===== config.mk =====
export PLATFORM = ihp-sg13g2
export DESIGN_NAME = decoder_scan_n
export DESIGN_NICKNAME = d
export VERILOG_FILES = /design/src/rtl/dec_scan_pkg.sv /design/src/rtl/decoder_scan_n_tick_gen.sv /design/src/rtl/decoder_scan_n.sv
export SDC_FILE = /design/constraint.sdc
export NUM_CORES = 1
export LEC_CHECK = 0
export BUFFER_PORTS_ARGS = -buffer_cell sg13g2_buf_4
export CAP_MARGIN = 20
export CORE_MARGIN = 20
export CORE_UTILIZATION = 45
export DETAILED_ROUTE_END_ITERATION = 6
export PLACE_DENSITY_LB_ADDON = 0.1
export SLEW_MARGIN = 20
export SYNTH_ARGS = -nofsm -noshare
export SYNTH_HDL_FRONTEND = slang
export SYNTH_SLANG_ARGS = --single-unit

===== constraint.sdc =====
create_clock -name clk -period 1.8 [get_ports clk]
set_input_delay 0.09 -clock clk [delete_from_list [all_inputs] [get_ports clk]]
set_output_delay 0.09 -clock clk [all_outputs]
set_load 0.005 [all_outputs]

===== src/rtl/dec_scan_pkg.sv =====
// dec_scan_pkg: mode and state encodings shared by the decoder/scan blocks
package dec_scan_pkg;
  localparam logic [1:0] MODE_DIRECT      = 2'b00;
  localparam logic [1:0] MODE_THERMO      = 2'b01;
  localparam logic [1:0] MODE_SCAN_WRAP   = 2'b10;
  localparam logic [1:0] MODE_SCAN_BOUNCE = 2'b11;
  localparam logic [1:0] ST_IDLE      = 2'b00;
  localparam logic [1:0] ST_DIRECT    = 2'b01;
  localparam logic [1:0] ST_SCAN_UP   = 2'b10;
  localparam logic [1:0] ST_SCAN_DOWN = 2'b11;
endpackage


===== src/rtl/decoder_scan_n_tick_gen.sv =====
// tick_gen: prescaler counting 0..DIV_MAX while run, strobing tick at terminal count
module tick_gen #(
  parameter int DIV_W = 24,
  parameter logic [DIV_W-1:0] DIV_MAX = DIV_W'(12_000_000 - 1)
) (
  input  logic clk,
  input  logic rst,
  input  logic run,
  input  logic clear,
  output logic tick
);
  logic [DIV_W-1:0] cnt;
  assign tick = run & (cnt == DIV_MAX);
  always_ff @(posedge clk)
    if (rst || clear) cnt <= '0;
    else if (run) cnt <= tick ? '0 : cnt + 1'b1;
endmodule


===== src/rtl/decoder_scan_n.sv =====
// decoder_scan_n: registered N-to-2^N decoder with thermometer mode and wrap/bounce scan sequencer
module decoder_scan_n
  import dec_scan_pkg::*;
#(
  parameter int SEL_W = 2,
  parameter int OUT_W = 2 ** SEL_W,
  parameter int DIV_W = 24,
  parameter logic [DIV_W-1:0] DIV_MAX = DIV_W'(12_000_000 - 1),
  parameter bit ACTIVE_LOW = 0
) (
  input  logic             clk,
  input  logic             rst,
  input  logic             en,
  input  logic [1:0]       mode,
  input  logic [SEL_W-1:0] sel,
  output logic [OUT_W-1:0] y,
  output logic [SEL_W-1:0] idx,
  output logic             tick
);
  localparam logic [SEL_W-1:0] TOP = SEL_W'(OUT_W - 1);
  localparam logic [OUT_W-1:0] INV = {OUT_W{ACTIVE_LOW}};
  logic [1:0] state, state_n;
  logic dir, dir_n, held, held_n, scan_now, pulse, bounce, edir, sdir;
  logic [SEL_W-1:0] idx_n, sidx;
  logic [OUT_W-1:0] oh, th, y_n;
  tick_gen #(.DIV_W(DIV_W), .DIV_MAX(DIV_MAX)) u_tick (
    .clk(clk),
    .rst(rst),
    .run(scan_now),
    .clear(en & ~scan_now),
    .tick(pulse)
  );
  // held remembers a frozen scan so re-enabling resumes instead of reloading from sel
  always_comb begin
    scan_now = en & mode[1] & (state[1] | (state == ST_IDLE & held));
    bounce = mode == MODE_SCAN_BOUNCE;
    edir = bounce & (idx == TOP | (idx != '0 & dir));
    sidx = edir ? idx - 1'b1 : idx + 1'b1;
    sdir = bounce & (sidx == TOP | (sidx != '0 & edir));
    idx_n = !en ? idx : !scan_now ? sel : pulse ? sidx : idx;
    dir_n = !en ? dir : !scan_now ? 1'b0 : pulse ? sdir : bounce & dir;
    held_n = en ? mode[1] : held;
    state_n = !en ? ST_IDLE : !mode[1] ? ST_DIRECT : dir_n ? ST_SCAN_DOWN : ST_SCAN_UP;
    oh = '0;
    th = '0;
    for (int i = 0; i < OUT_W; i++) begin
      oh[i] = idx_n == SEL_W'(i);
      th[i] = SEL_W'(i) <= idx_n;
    end
    y_n = state_n == ST_IDLE ? '0 : (state_n == ST_DIRECT && mode == MODE_THERMO) ? th : oh;
  end
  always_ff @(posedge clk)
    if (rst) begin
      state <= ST_IDLE;
      dir <= 1'b0;
      held <= 1'b0;
      idx <= '0;
      tick <= 1'b0;
      y <= INV;
    end else begin
      state <= state_n;
      dir <= dir_n;
      held <= held_n;
      idx <= idx_n;
      tick <= pulse;
      y <= y_n ^ INV;
    end
endmodule


==> metrics.md, run 1 <==
| Metric | Value |
|---|---|
| Dpl cells | `between 200 and 250` |
| # Taps | `0` |
| Filler cells | `385` |
| Initial core utilization | `between 40% and 50%` |
| N_diodes | `0` |
| Synth cell types | `27` |
| Leakage | `189 nW` |
| Avg Inst Size Synth | `between 15 and 20 um2` |
| Clock-pin slew on the worst setup and hold paths | `0.04 ns` |
| Wl on Metal2 | `between 2000 and 3000 um` |
| Hold Crit Class | `in2reg` |
| Beginning of the critical path | `u_tick.cnt[13]` |
| Hold path startpoint | `rst` |
| CP Max Fanout | `5` |
| Commonest non-fill, non-tap cells in the layout | `dfrbpq_1 (35), tiehi (35), nor2_1 (33)` |
| Clk_skew | `~0.0049 ns` |
| Register-to-register setup slack | `0.26 ns` |
| Port buffer count | `13` |
| Synth warnings | `1` |
| Setup TNS Final | `0 ns` |
| Peak VDD IR | `2700 uV` |
| Metal4 Wirelength | `between 90 and 100 um` |
| Initial antenna violation count | `0` |
| Critical path data required time | `approximately 1.9 ns` |
| Kind of end point of the critical path | `register` |
| Number of synthesized register bits | `35` |
| Row Count | `21` |
| Vias in the first global route | `1387` |
| Leading area contributor after synthesis | `dfrbpq_1` |
| Total global routing overflow | `0` |
| Root Driver | `buf_4` |
| Post-CTS setup buffers | `0` |
| Final Hold Viols | `0` |
| CTS Buf Count | `9` |
| Routed Antenna Nets | `0` |
| Worst-Skew Late Latency | `roughly 0.22 ns` |
| Area growth, synth to finish | `18.4%` |
| Syn Std Cell Area | `between 3000 and 4000 um2` |
| Worst slew pin tran | `~0.32 ns` |
| IO Count | `14` |
| Synth area leaders | `dfrbpq_1 (53%), nor2_1 (7.4%), xnor2_1 (5.4%)` |
| Die height | `~120 um` |
| Max-fanout violation count | `0` |
| H-tree depth | `3` |
| Worst slew margin | `87.1%` |
| Final WL | `slightly below 5000 um` |
| Sink Count | `35` |
| Status | `finished, final reports clean` |
| WP data arrival | `around 1.7 ns` |
| Layout Nets | `about 250` |
| Worst Path Class, Setup | `reg2reg` |
| Non-Filler Instances | `between 200 and 250` |
| Initial drt markers | `52` |
| Drt wl/cell | `around 19 um` |
| Core area | `6670 um2` |
| Sequential fraction of the synthesis area | `a little over half` |
| Critical path launch point type | `register` |
| Critical Path, Cell by Cell | `or4_1 -> nor4_1 -> nand4_1 -> buf_1 -> a21oi_2 -> mux2_1` |
| Hold bufs inserted after CTS | `0` |
| Pins over their slew limit | `0` |
| Post-synth top area share | `a little over half` |
| Crit-path max cell delay | `about 0.34 ns` |
| RSZ-0062 raised after global routing | `false` |
| CTS resizes | `0` |
| Max cap viols | `0` |
| Ys flop type | `dfrbpq_1` |
| Synth Instances | `between 150 and 200` |
| PwrDens | `392 nW/um2` |
| Layout cell share with drive strength beyond 1 | `~11%` |
| Detailed Place HPWL | `approximately 3700 um` |
| Via/cell ratio | `around 5.4` |
| Maximum clock frequency | `between 600 and 700 MHz` |
| Die Width | `125 um` |
| RePlAce Congestion | `~0.49` |
| Final std cell area, no fill | `between 3000 and 4000 um2` |
| Drt first pass iters | `4` |
| Total chip power | `between 0.001 and 0.0015 W` |
| RR Startpoint | `u_tick.cnt[13]` |
| CTS tree | `done` |
| Routed vias | `1351` |
| Buffer depth of the longest clock path | `2` |
| CP max-delay cell | `nand4_1` |
| GR Util All Layers | `4.70%` |
| Period utilisation layout | `85.8%` |
| Area after DPL | `3660 um2` |
| Final setup viols | `0` |
| Largest net degree at the start of global routing | `9` |
| Post-route minimum period | `between 1.5 and 2 ns` |
| Metal3 WL | `approximately 2100 um` |
| First-pass GRT wire length | `roughly 8000 um` |
| Die area | `around 16000 um2` |
| Residual DRC | `0` |
## synth_stat cells (all sizes together) (5+ instances only)
| master | count |
|---|---|
| nor3 | 5 |
| nand2 | 14 |
| nor2 | 33 |
| xnor2 | 12 |
| dfrbpq | 35 |
| a21oi | 14 |
| buf | 5 |
| nand4 | 8 |
| inv | 10 |
| xor2 | 11 |
| nand3 | 8 |
## sequential cells by signal, indices dropped and copies added (netlist names)
name and count:
idx 2, u_tick.cnt 24, dir 1, state 2, tick 1, held 1, y 4
## cell type report
cell class | count | area (um2) | area share, %
clock buffer | 9 | 131 | 3.43
clock inverter | 5 | 27.2 | 0.714
inverter | 10 | 54.4 | 1.43
multi-input combinational | 136 | 1400 | 36.7
sequential | 35 | 1710 | 45.0
tie | 35 | 254 | 6.66
timing repair buffer | 19 | 232 | 6.09
## per-stage QoR
| step | util [%] | hold WS, ns | worst slack [ns] |
|---|---|---|---|
| after CTS | 57.2 | 0.0104 | 0.236 |
| final | 57.2 | 0.0225 | 0.255 |
| after global routing | 57.2 | 0.00479 | 0.127 |
| after floorplan | - | 0.143 | 0.550 |
| after global placement | 54.8 | 0.252 | 0.324 |
| after detailed placement | 54.8 | 0.257 | 0.308 |
## metal layers
layer | track usage [%] | up-vias | share of wire [%]
Metal1 | - | 741 | -
Metal2 | 12.1 | 592 | 55
Metal3 | 7.31 | 18 | 43
Metal4 | 0 | 0 | 2.1
Metal5 | 0 | - | 0
## kinds of logic after synthesis
kind of cell | share of synthesized area [%]
AO/OA/AOI/OAI | 6.70
XOR/XNOR | 10.4
buffers and inverters | 3.04
flip-flops | 53.2
multiplexers | 1.18
other | 0.225
AND/OR/NAND/NOR | 25.2
## report_power, final
group          internal, W  total [W]  switching, W
sequential         0.00106    0.00107    0.00000426
clock             0.000191   0.000369      0.000178
combinational    0.0000240  0.0000607     0.0000367
## worst max-delay path: cells and delay by family, from the launching register on
kind	cells	cell delay, ns
buffers and inverters	1	0.18
muxes	1	0.19
DFF	1	0.22
AOI/OAI and AO/OA	1	0.14
and+or+nand+nor	3	0.70
## path summary, 6_finish.rpt
check             cells past startpoint  endpoint
setup / recovery                      6      y[1]
hold / removal                        2       dir
setup reg to reg                      6      y[1]
hold reg to reg                       2      held
No activity file was read; power rests on OpenSTA's default activity.
==> run 2: changes to the inputs <==
--- a/config.mk
+++ b/config.mk
@@ -5,12 +5,14 @@
 export SDC_FILE = /design/constraint.sdc
 export NUM_CORES = 1
 export LEC_CHECK = 0
-export BUFFER_PORTS_ARGS = -buffer_cell sg13g2_buf_4
 export CAP_MARGIN = 20
 export CORE_MARGIN = 20
 export CORE_UTILIZATION = 45
 export DETAILED_ROUTE_END_ITERATION = 6
+export DONT_BUFFER_PORTS = 1
+export GPL_TIMING_DRIVEN = 0
 export PLACE_DENSITY_LB_ADDON = 0.1
+export REMOVE_ABC_BUFFERS = 1
 export SLEW_MARGIN = 20
 export SYNTH_ARGS = -nofsm -noshare
 export SYNTH_HDL_FRONTEND = slang
==> metrics.md, run 2 (synthesis results as in run 1) <==
| Metric | Value |
|---|---|
| Status | `finished, final reports clean` |
| GR Util All Layers | `4.52% (-0.18 points)` |
| Initial drt markers | `47 (-9.6%)` |
| Initial core utilization | `48.3% (unchanged)` |
| Final Worst Setup Slack | `0.331 ns (+0.0756 ns)` |
| Max-fanout violation count | `0 (unchanged)` |
| First-pass GRT wire length | `7740 um (-3.3%)` |
| Core area | `6670 um2 (unchanged)` |
| WP data arrival | `1.57 ns (-0.08 ns)` |
| PwrDens | `401 nW/um2 (+2.3%)` |
| Residual DRC | `0 (unchanged)` |
| Detailed Place HPWL | `3610 um (-1.9%)` |
| RSZ-0062 raised after global routing | `false` |
| Final setup viols | `0 (unchanged)` |
| Placement Setup Slack | `0.0254 ns (-0.282 ns)` |
| Kind of end point of the critical path | `register` |
| Vias in the first global route | `1288 (-7.1%)` |
| Die area | `15500 um2 (unchanged)` |
| Hold Crit Class | `in2reg` |
| Critical path data required time | `1.90 ns (about the same)` |
| Root Driver | `buf_4` |
| Total global routing overflow | `0 (unchanged)` |
| Pins over their slew limit | `0 (unchanged)` |
| Commonest non-fill, non-tap cells in the layout | `dfrbpq_1 (35), tiehi (35), nor2_1 (33)` |
| CTS Buf Count | `9 (unchanged)` |
| Initial antenna violation count | `0 (unchanged)` |
| Worst Path Class, Setup | `reg2reg` |
| Worst slew margin | `90.1% (+3.0 points)` |
| Layout cell share with drive strength beyond 1 | `7.08% (-4.2 points)` |
| CTS tree | `done` |
| Final WL | `4760 um (-1.0%)` |
| Routed vias | `1300 (-3.8%)` |
| Sink Count | `35 (unchanged)` |
| Die Width | `125 um (unchanged)` |
| Critical path launch point type | `register` |
| Max reg flops | `24 (unchanged)` |
| Buffer depth of the longest clock path | `2 (unchanged)` |
| Via/cell ratio | `5.42 (-0.17%)` |
| H-tree depth | `3 (unchanged)` |
| RePlAce Congestion | `0.478 (-2.4%)` |
| N_diodes | `0 (unchanged)` |
| Filler cells | `369 (-4.2%)` |
| Area growth, synth to finish | `14.8%` |
| CP Max Fanout | `8 (+3)` |
| Worst slew pin tran | `0.247 ns (-0.0764 ns)` |
| Drt wl/cell | `19.8 um (+2.7%)` |
| Max cap viols | `0 (unchanged)` |
| Worst-Skew Late Latency | `0.22 ns (about the same)` |
| Drt first pass iters | `4 (unchanged)` |
| Die height | `125 um (unchanged)` |
| Top Registers | `u_tick.cnt (24), y (4)` |
| Final Hold Viols | `0 (unchanged)` |
| Period utilisation layout | `81.6% (-4.2 points)` |
| Leakage | `199 nW (+5.1%)` |
| Clock-pin slew on the worst setup and hold paths | `0.04 ns (about the same)` |
| # Taps | `0 (unchanged)` |
| Routed Antenna Nets | `0 (unchanged)` |
| Maximum clock frequency | `681 MHz (+5.1%)` |
| Setup TNS Final | `0 ns (unchanged)` |
| Row Count | `21 (unchanged)` |
| Clk_skew | `0.00460 ns (-0.000327 ns)` |
| Peak VDD IR | `3640 uV (+35%)` |
| Port buffer count | `0 (-13)` |
| Largest net degree at the start of global routing | `9 (unchanged)` |
| Top reg by flops | `u_tick.cnt` |
| Post-route minimum period | `1.47 ns (-0.0756 ns)` |
| IO Count | `14 (unchanged)` |
| Layout Nets | `244 (-3.6%)` |
## run 2: cell count changes in the layout (fill, tap and decap cells not counted)
cell / delta
buf_1: -1
buf_4: -11
dlygate4sd3_1: +3
## run 2: worst max-delay path, stage by stage, from the launching register on
cell      delay, ns
dfrbpq_1       0.21
nand4_1        0.14
a21oi_2        0.10
buf_1          0.19
nand4_1        0.16
buf_4          0.13
mux2_2         0.16
and4_1         0.16
a21o_1         0.11
## run 2: final cells by class
type / count / area (um2) / area share (%)
inverters: 10 / 54.4 / 1.47
repair buffers: 10 / 114 / 3.09
flip-flops and latches: 35 / 1710 / 46.4
multi-input cells: 136 / 1400 / 37.9
tie cells: 35 / 254 / 6.87
clock buffers: 9 / 131 / 3.53
clock inverters: 5 / 27.2 / 0.736
## run 2: worst paths after layout
kind                      start       end  slack, ns  cells past startpoint
hold / removal               en  state[0]       0.02                      2
setup reg to reg  u_tick.cnt[0]      y[0]       0.33                      8
hold reg to reg            held      held       0.31                      2
setup / recovery  u_tick.cnt[0]      y[0]       0.33                      8
## run 2: per-stage QoR
step                      total power [W]  utilization, %  instances  hold WS, ns  cell area, um2
after floorplan                   0.00111               -        216        0.143            3420
after global placement            0.00112            51.3        216        0.147            3420
after detailed placement          0.00112            51.9        221        0.149            3460
after CTS                         0.00150            55.0        238      0.00856            3670
after global routing              0.00154            55.4        240      0.00731            3700
final                             0.00148            55.4        240       0.0153            3700
## run 2: what timing repair did
item | CTS | global route
resized for setup | 0 | 0
endpoints found under the hold margin | 7 | 0
hold buffers | 3 | 0
endpoints found under the setup margin | 0 | 14
setup buffers | 0 | 2
## run 2: routing by layer
metal	global-route usage [%]	vias up	routed length, um
Metal3	7.26	10	1990
Metal2	11.3	561	2750
Metal4	0	0	20
Metal1	-	729	-
Metal5	0	-	0
## run 2: power breakdown
part           internal (W)   total, W  switching [W]
Combinational     0.0000158  0.0000467      0.0000309
Clock              0.000191   0.000369       0.000178
Sequential          0.00106    0.00107     0.00000491
==> run 3: changes to the inputs <==
==> constraint.sdc (replaced) <==
create_clock -name clk -period 1.3 [get_ports clk]
set_input_delay 0.065 -clock clk [delete_from_list [all_inputs] [get_ports clk]]
set_output_delay 0.065 -clock clk [all_outputs]
set_load 0.005 [all_outputs]
==> metrics.md, run 3 (synthesis results as in run 1) <==
| Metric | Value |
|---|---|
| RSZ-0062 raised after global routing | `true` |
| CP Max Fanout | `5 (-3)` |
| Non-Filler Instances | `266 (+11%)` |
| Sink Count | `35 (unchanged)` |
| Routed Antenna Nets | `0 (unchanged)` |
| Layout cell share with drive strength beyond 1 | `15.0% (+8.0 points)` |
| Clock-pin slew on the worst setup and hold paths | `0.04 ns (about the same)` |
| CTS tree | `done` |
| Max cap viols | `0 (unchanged)` |
| WP data arrival | `1.39 ns (-0.18 ns)` |
| Critical path launch point type | `register` |
| Period utilisation layout | `99.2% (+18 points)` |
| Final Hold Viols | `0 (unchanged)` |
| Metal4 Wirelength | `76 um (+280%)` |
| Setup TNS Final | `0 ns (unchanged)` |
| Worst slew pin tran | `0.190 ns (-0.0572 ns)` |
| Hold Crit Class | `in2reg` |
| Residual DRC | `0 (unchanged)` |
| First-pass GRT wire length | `8400 um (+8.5%)` |
| CTS Buf Count | `9 (unchanged)` |
| Initial core utilization | `48.3% (unchanged)` |
| Port buffer count | `0 (unchanged)` |
| Die height | `125 um (unchanged)` |
| Hold endpoint | `y[2]` |
| Clk_skew | `0.00601 ns (+0.00141 ns)` |
| Total global routing overflow | `0 (unchanged)` |
| Pins over their slew limit | `0 (unchanged)` |
| Row Count | `21 (unchanged)` |
| Hold Crit Depth | `3 (+1)` |
| Kind of end point of the critical path | `register` |
| Routed vias | `1437 (+11%)` |
| Initial drt markers | `67 (+43%)` |
| Worst Path Class, Setup | `reg2reg` |
| R2R cell count | `7 (-1)` |
| Critical path data required time | `1.40 ns (-0.50 ns)` |
| Commonest non-fill, non-tap cells in the layout | `tiehi (35), nor2_1 (32), dfrbpq_1 (26)` |
| H-tree depth | `3 (unchanged)` |
| Largest net degree at the start of global routing | `9 (unchanged)` |
| Register-to-register setup slack | `0.01 ns (-0.32 ns)` |
| Final Worst Setup Slack | `0.0105 ns (-0.320 ns)` |
| Worst-Skew Late Latency | `0.22 ns (about the same)` |
| Drt first pass iters | `4 (unchanged)` |
| Detailed Place HPWL | `3610 um (unchanged)` |
| Final WL | `5290 um (+11%)` |
| Util after Layout | `59.5% (+4.0 points)` |
| Top Registers | `u_tick.cnt (24), y (4)` |
| Drt wl/cell | `19.9 um (+0.40%)` |
| Max reg flops | `24 (unchanged)` |
| Critical Path, Cell by Cell | `or4_1 -> nor4_2 -> nand4_1 -> buf_4 -> mux2_2 -> and4_1 -> a21o_1` |
| Filler cells | `368 (-0.27%)` |
| Root Driver | `buf_4` |
| IO Count | `14 (unchanged)` |
| Placement Setup Slack | `-0.475 ns (-0.500 ns)` |
| Maximum clock frequency | `775 MHz (+14%)` |
| Metal3 WL | `2100 um (+5.5%)` |
| Top reg by flops | `u_tick.cnt` |
| Hold path startpoint | `mode[0]` |
| Core area | `6670 um2 (unchanged)` |
| Status | `finished, final reports clean` |
| Layout Nets | `270 (+11%)` |
| N_diodes | `0 (unchanged)` |
| Initial antenna violation count | `0 (unchanged)` |
| Die area | `15500 um2 (unchanged)` |
| GR Util All Layers | `4.87% (+0.35 points)` |
| Buffer depth of the longest clock path | `2 (unchanged)` |
| Vias in the first global route | `1397 (+8.5%)` |
| Reg2reg end | `y[0]` |
| Max-fanout violation count | `0 (unchanged)` |
| CP max-delay cell | `or4_1` |
| Final setup viols | `0 (unchanged)` |
| Most common cell after layout, fill and taps aside | `tiehi` |
| Die Width | `125 um (unchanged)` |
| Fin Hold WS | `0.0402 ns (+0.0249 ns)` |
| Dpl cells | `221 (unchanged)` |
| Leakage | `183 nW (-7.7%)` |
| Post-route minimum period | `1.29 ns (-0.180 ns)` |
| Worst slew margin | `92.4% (+2.3 points)` |
| RePlAce Congestion | `0.478 (unchanged)` |
| # Taps | `0 (unchanged)` |
| Wl on Metal2 | `3120 um (+14%)` |
| PwrDens | `521 nW/um2 (+30%)` |
| Peak VDD IR | `3960 uV (+8.6%)` |
| Crit-path max cell delay | `0.22 ns (about the same)` |
| RR Startpoint | `u_tick.cnt[13]` |
| Area growth, synth to finish | `23.1%` |
| Via/cell ratio | `5.40 (-0.27%)` |
run 3: cell types whose count changed in the layout (fill, tap and decap cells not counted), sizes merged:
cell / before / now
buf: 16 / 42
run 3: critical path, delay by kind of cell (launching register included):
family / cells / cell delay [ns]
and+or+nand+nor: 4 / 0.60
buffers and inverters: 1 / 0.12
AOI/OAI and AO/OA: 1 / 0.11
DFF: 1 / 0.19
muxes: 1 / 0.16
run 3: repair_timing:
item                                    in CTS  in global routing
pin swaps                                    8                 14
setup buffers                               19                 10
hold buffers                                 3                  0
endpoints found under the setup margin      21                 23
endpoints found under the hold margin        8                  0
resized for setup                           14                  9
run 3: worst max path at each step:
stage                               from    to  cells past startpoint
after floorplan           u_tick.cnt[15]  y[0]                      6
after global placement    u_tick.cnt[16]  y[0]                      6
after detailed placement   u_tick.cnt[0]  y[0]                      7
after CTS                  u_tick.cnt[1]  y[0]                      8
after global routing       u_tick.cnt[1]  y[1]                      8
final                     u_tick.cnt[13]  y[0]                      7
run 3: metrics by stage:
step	total power, W	area, um2
2_1_floorplan	0.00154	3420
3_3_place_gp	0.00155	3420
3_5_place_dp	0.00155	3460
4_1_cts	0.00208	3870
5_1_grt	0.00214	3960
6_report	0.00206	3960
run 3: area by class of cell:
class | count | area [um2] | share of cell area [%]
sequential | 35 | 1730 | 43.7
multi-input combinational | 136 | 1440 | 36.3
timing repair buffer | 36 | 328 | 8.28
tie | 35 | 254 | 6.41
clock buffer | 9 | 131 | 3.30
inverter | 10 | 54.4 | 1.37
clock inverter | 5 | 27.2 | 0.686
run 3: layer usage:
layer	GRT usage, %	part of all wire [%]
Metal3	7.40	40
Metal2	12.8	59
Metal5	0	0
Metal4	0	1.4
run 3: power breakdown:
group / internal [W] / switching, W
Combinational: 0.0000242 / 0.0000461
Sequential: 0.00147 / 0.00000689
Clock: 0.000265 / 0.000251
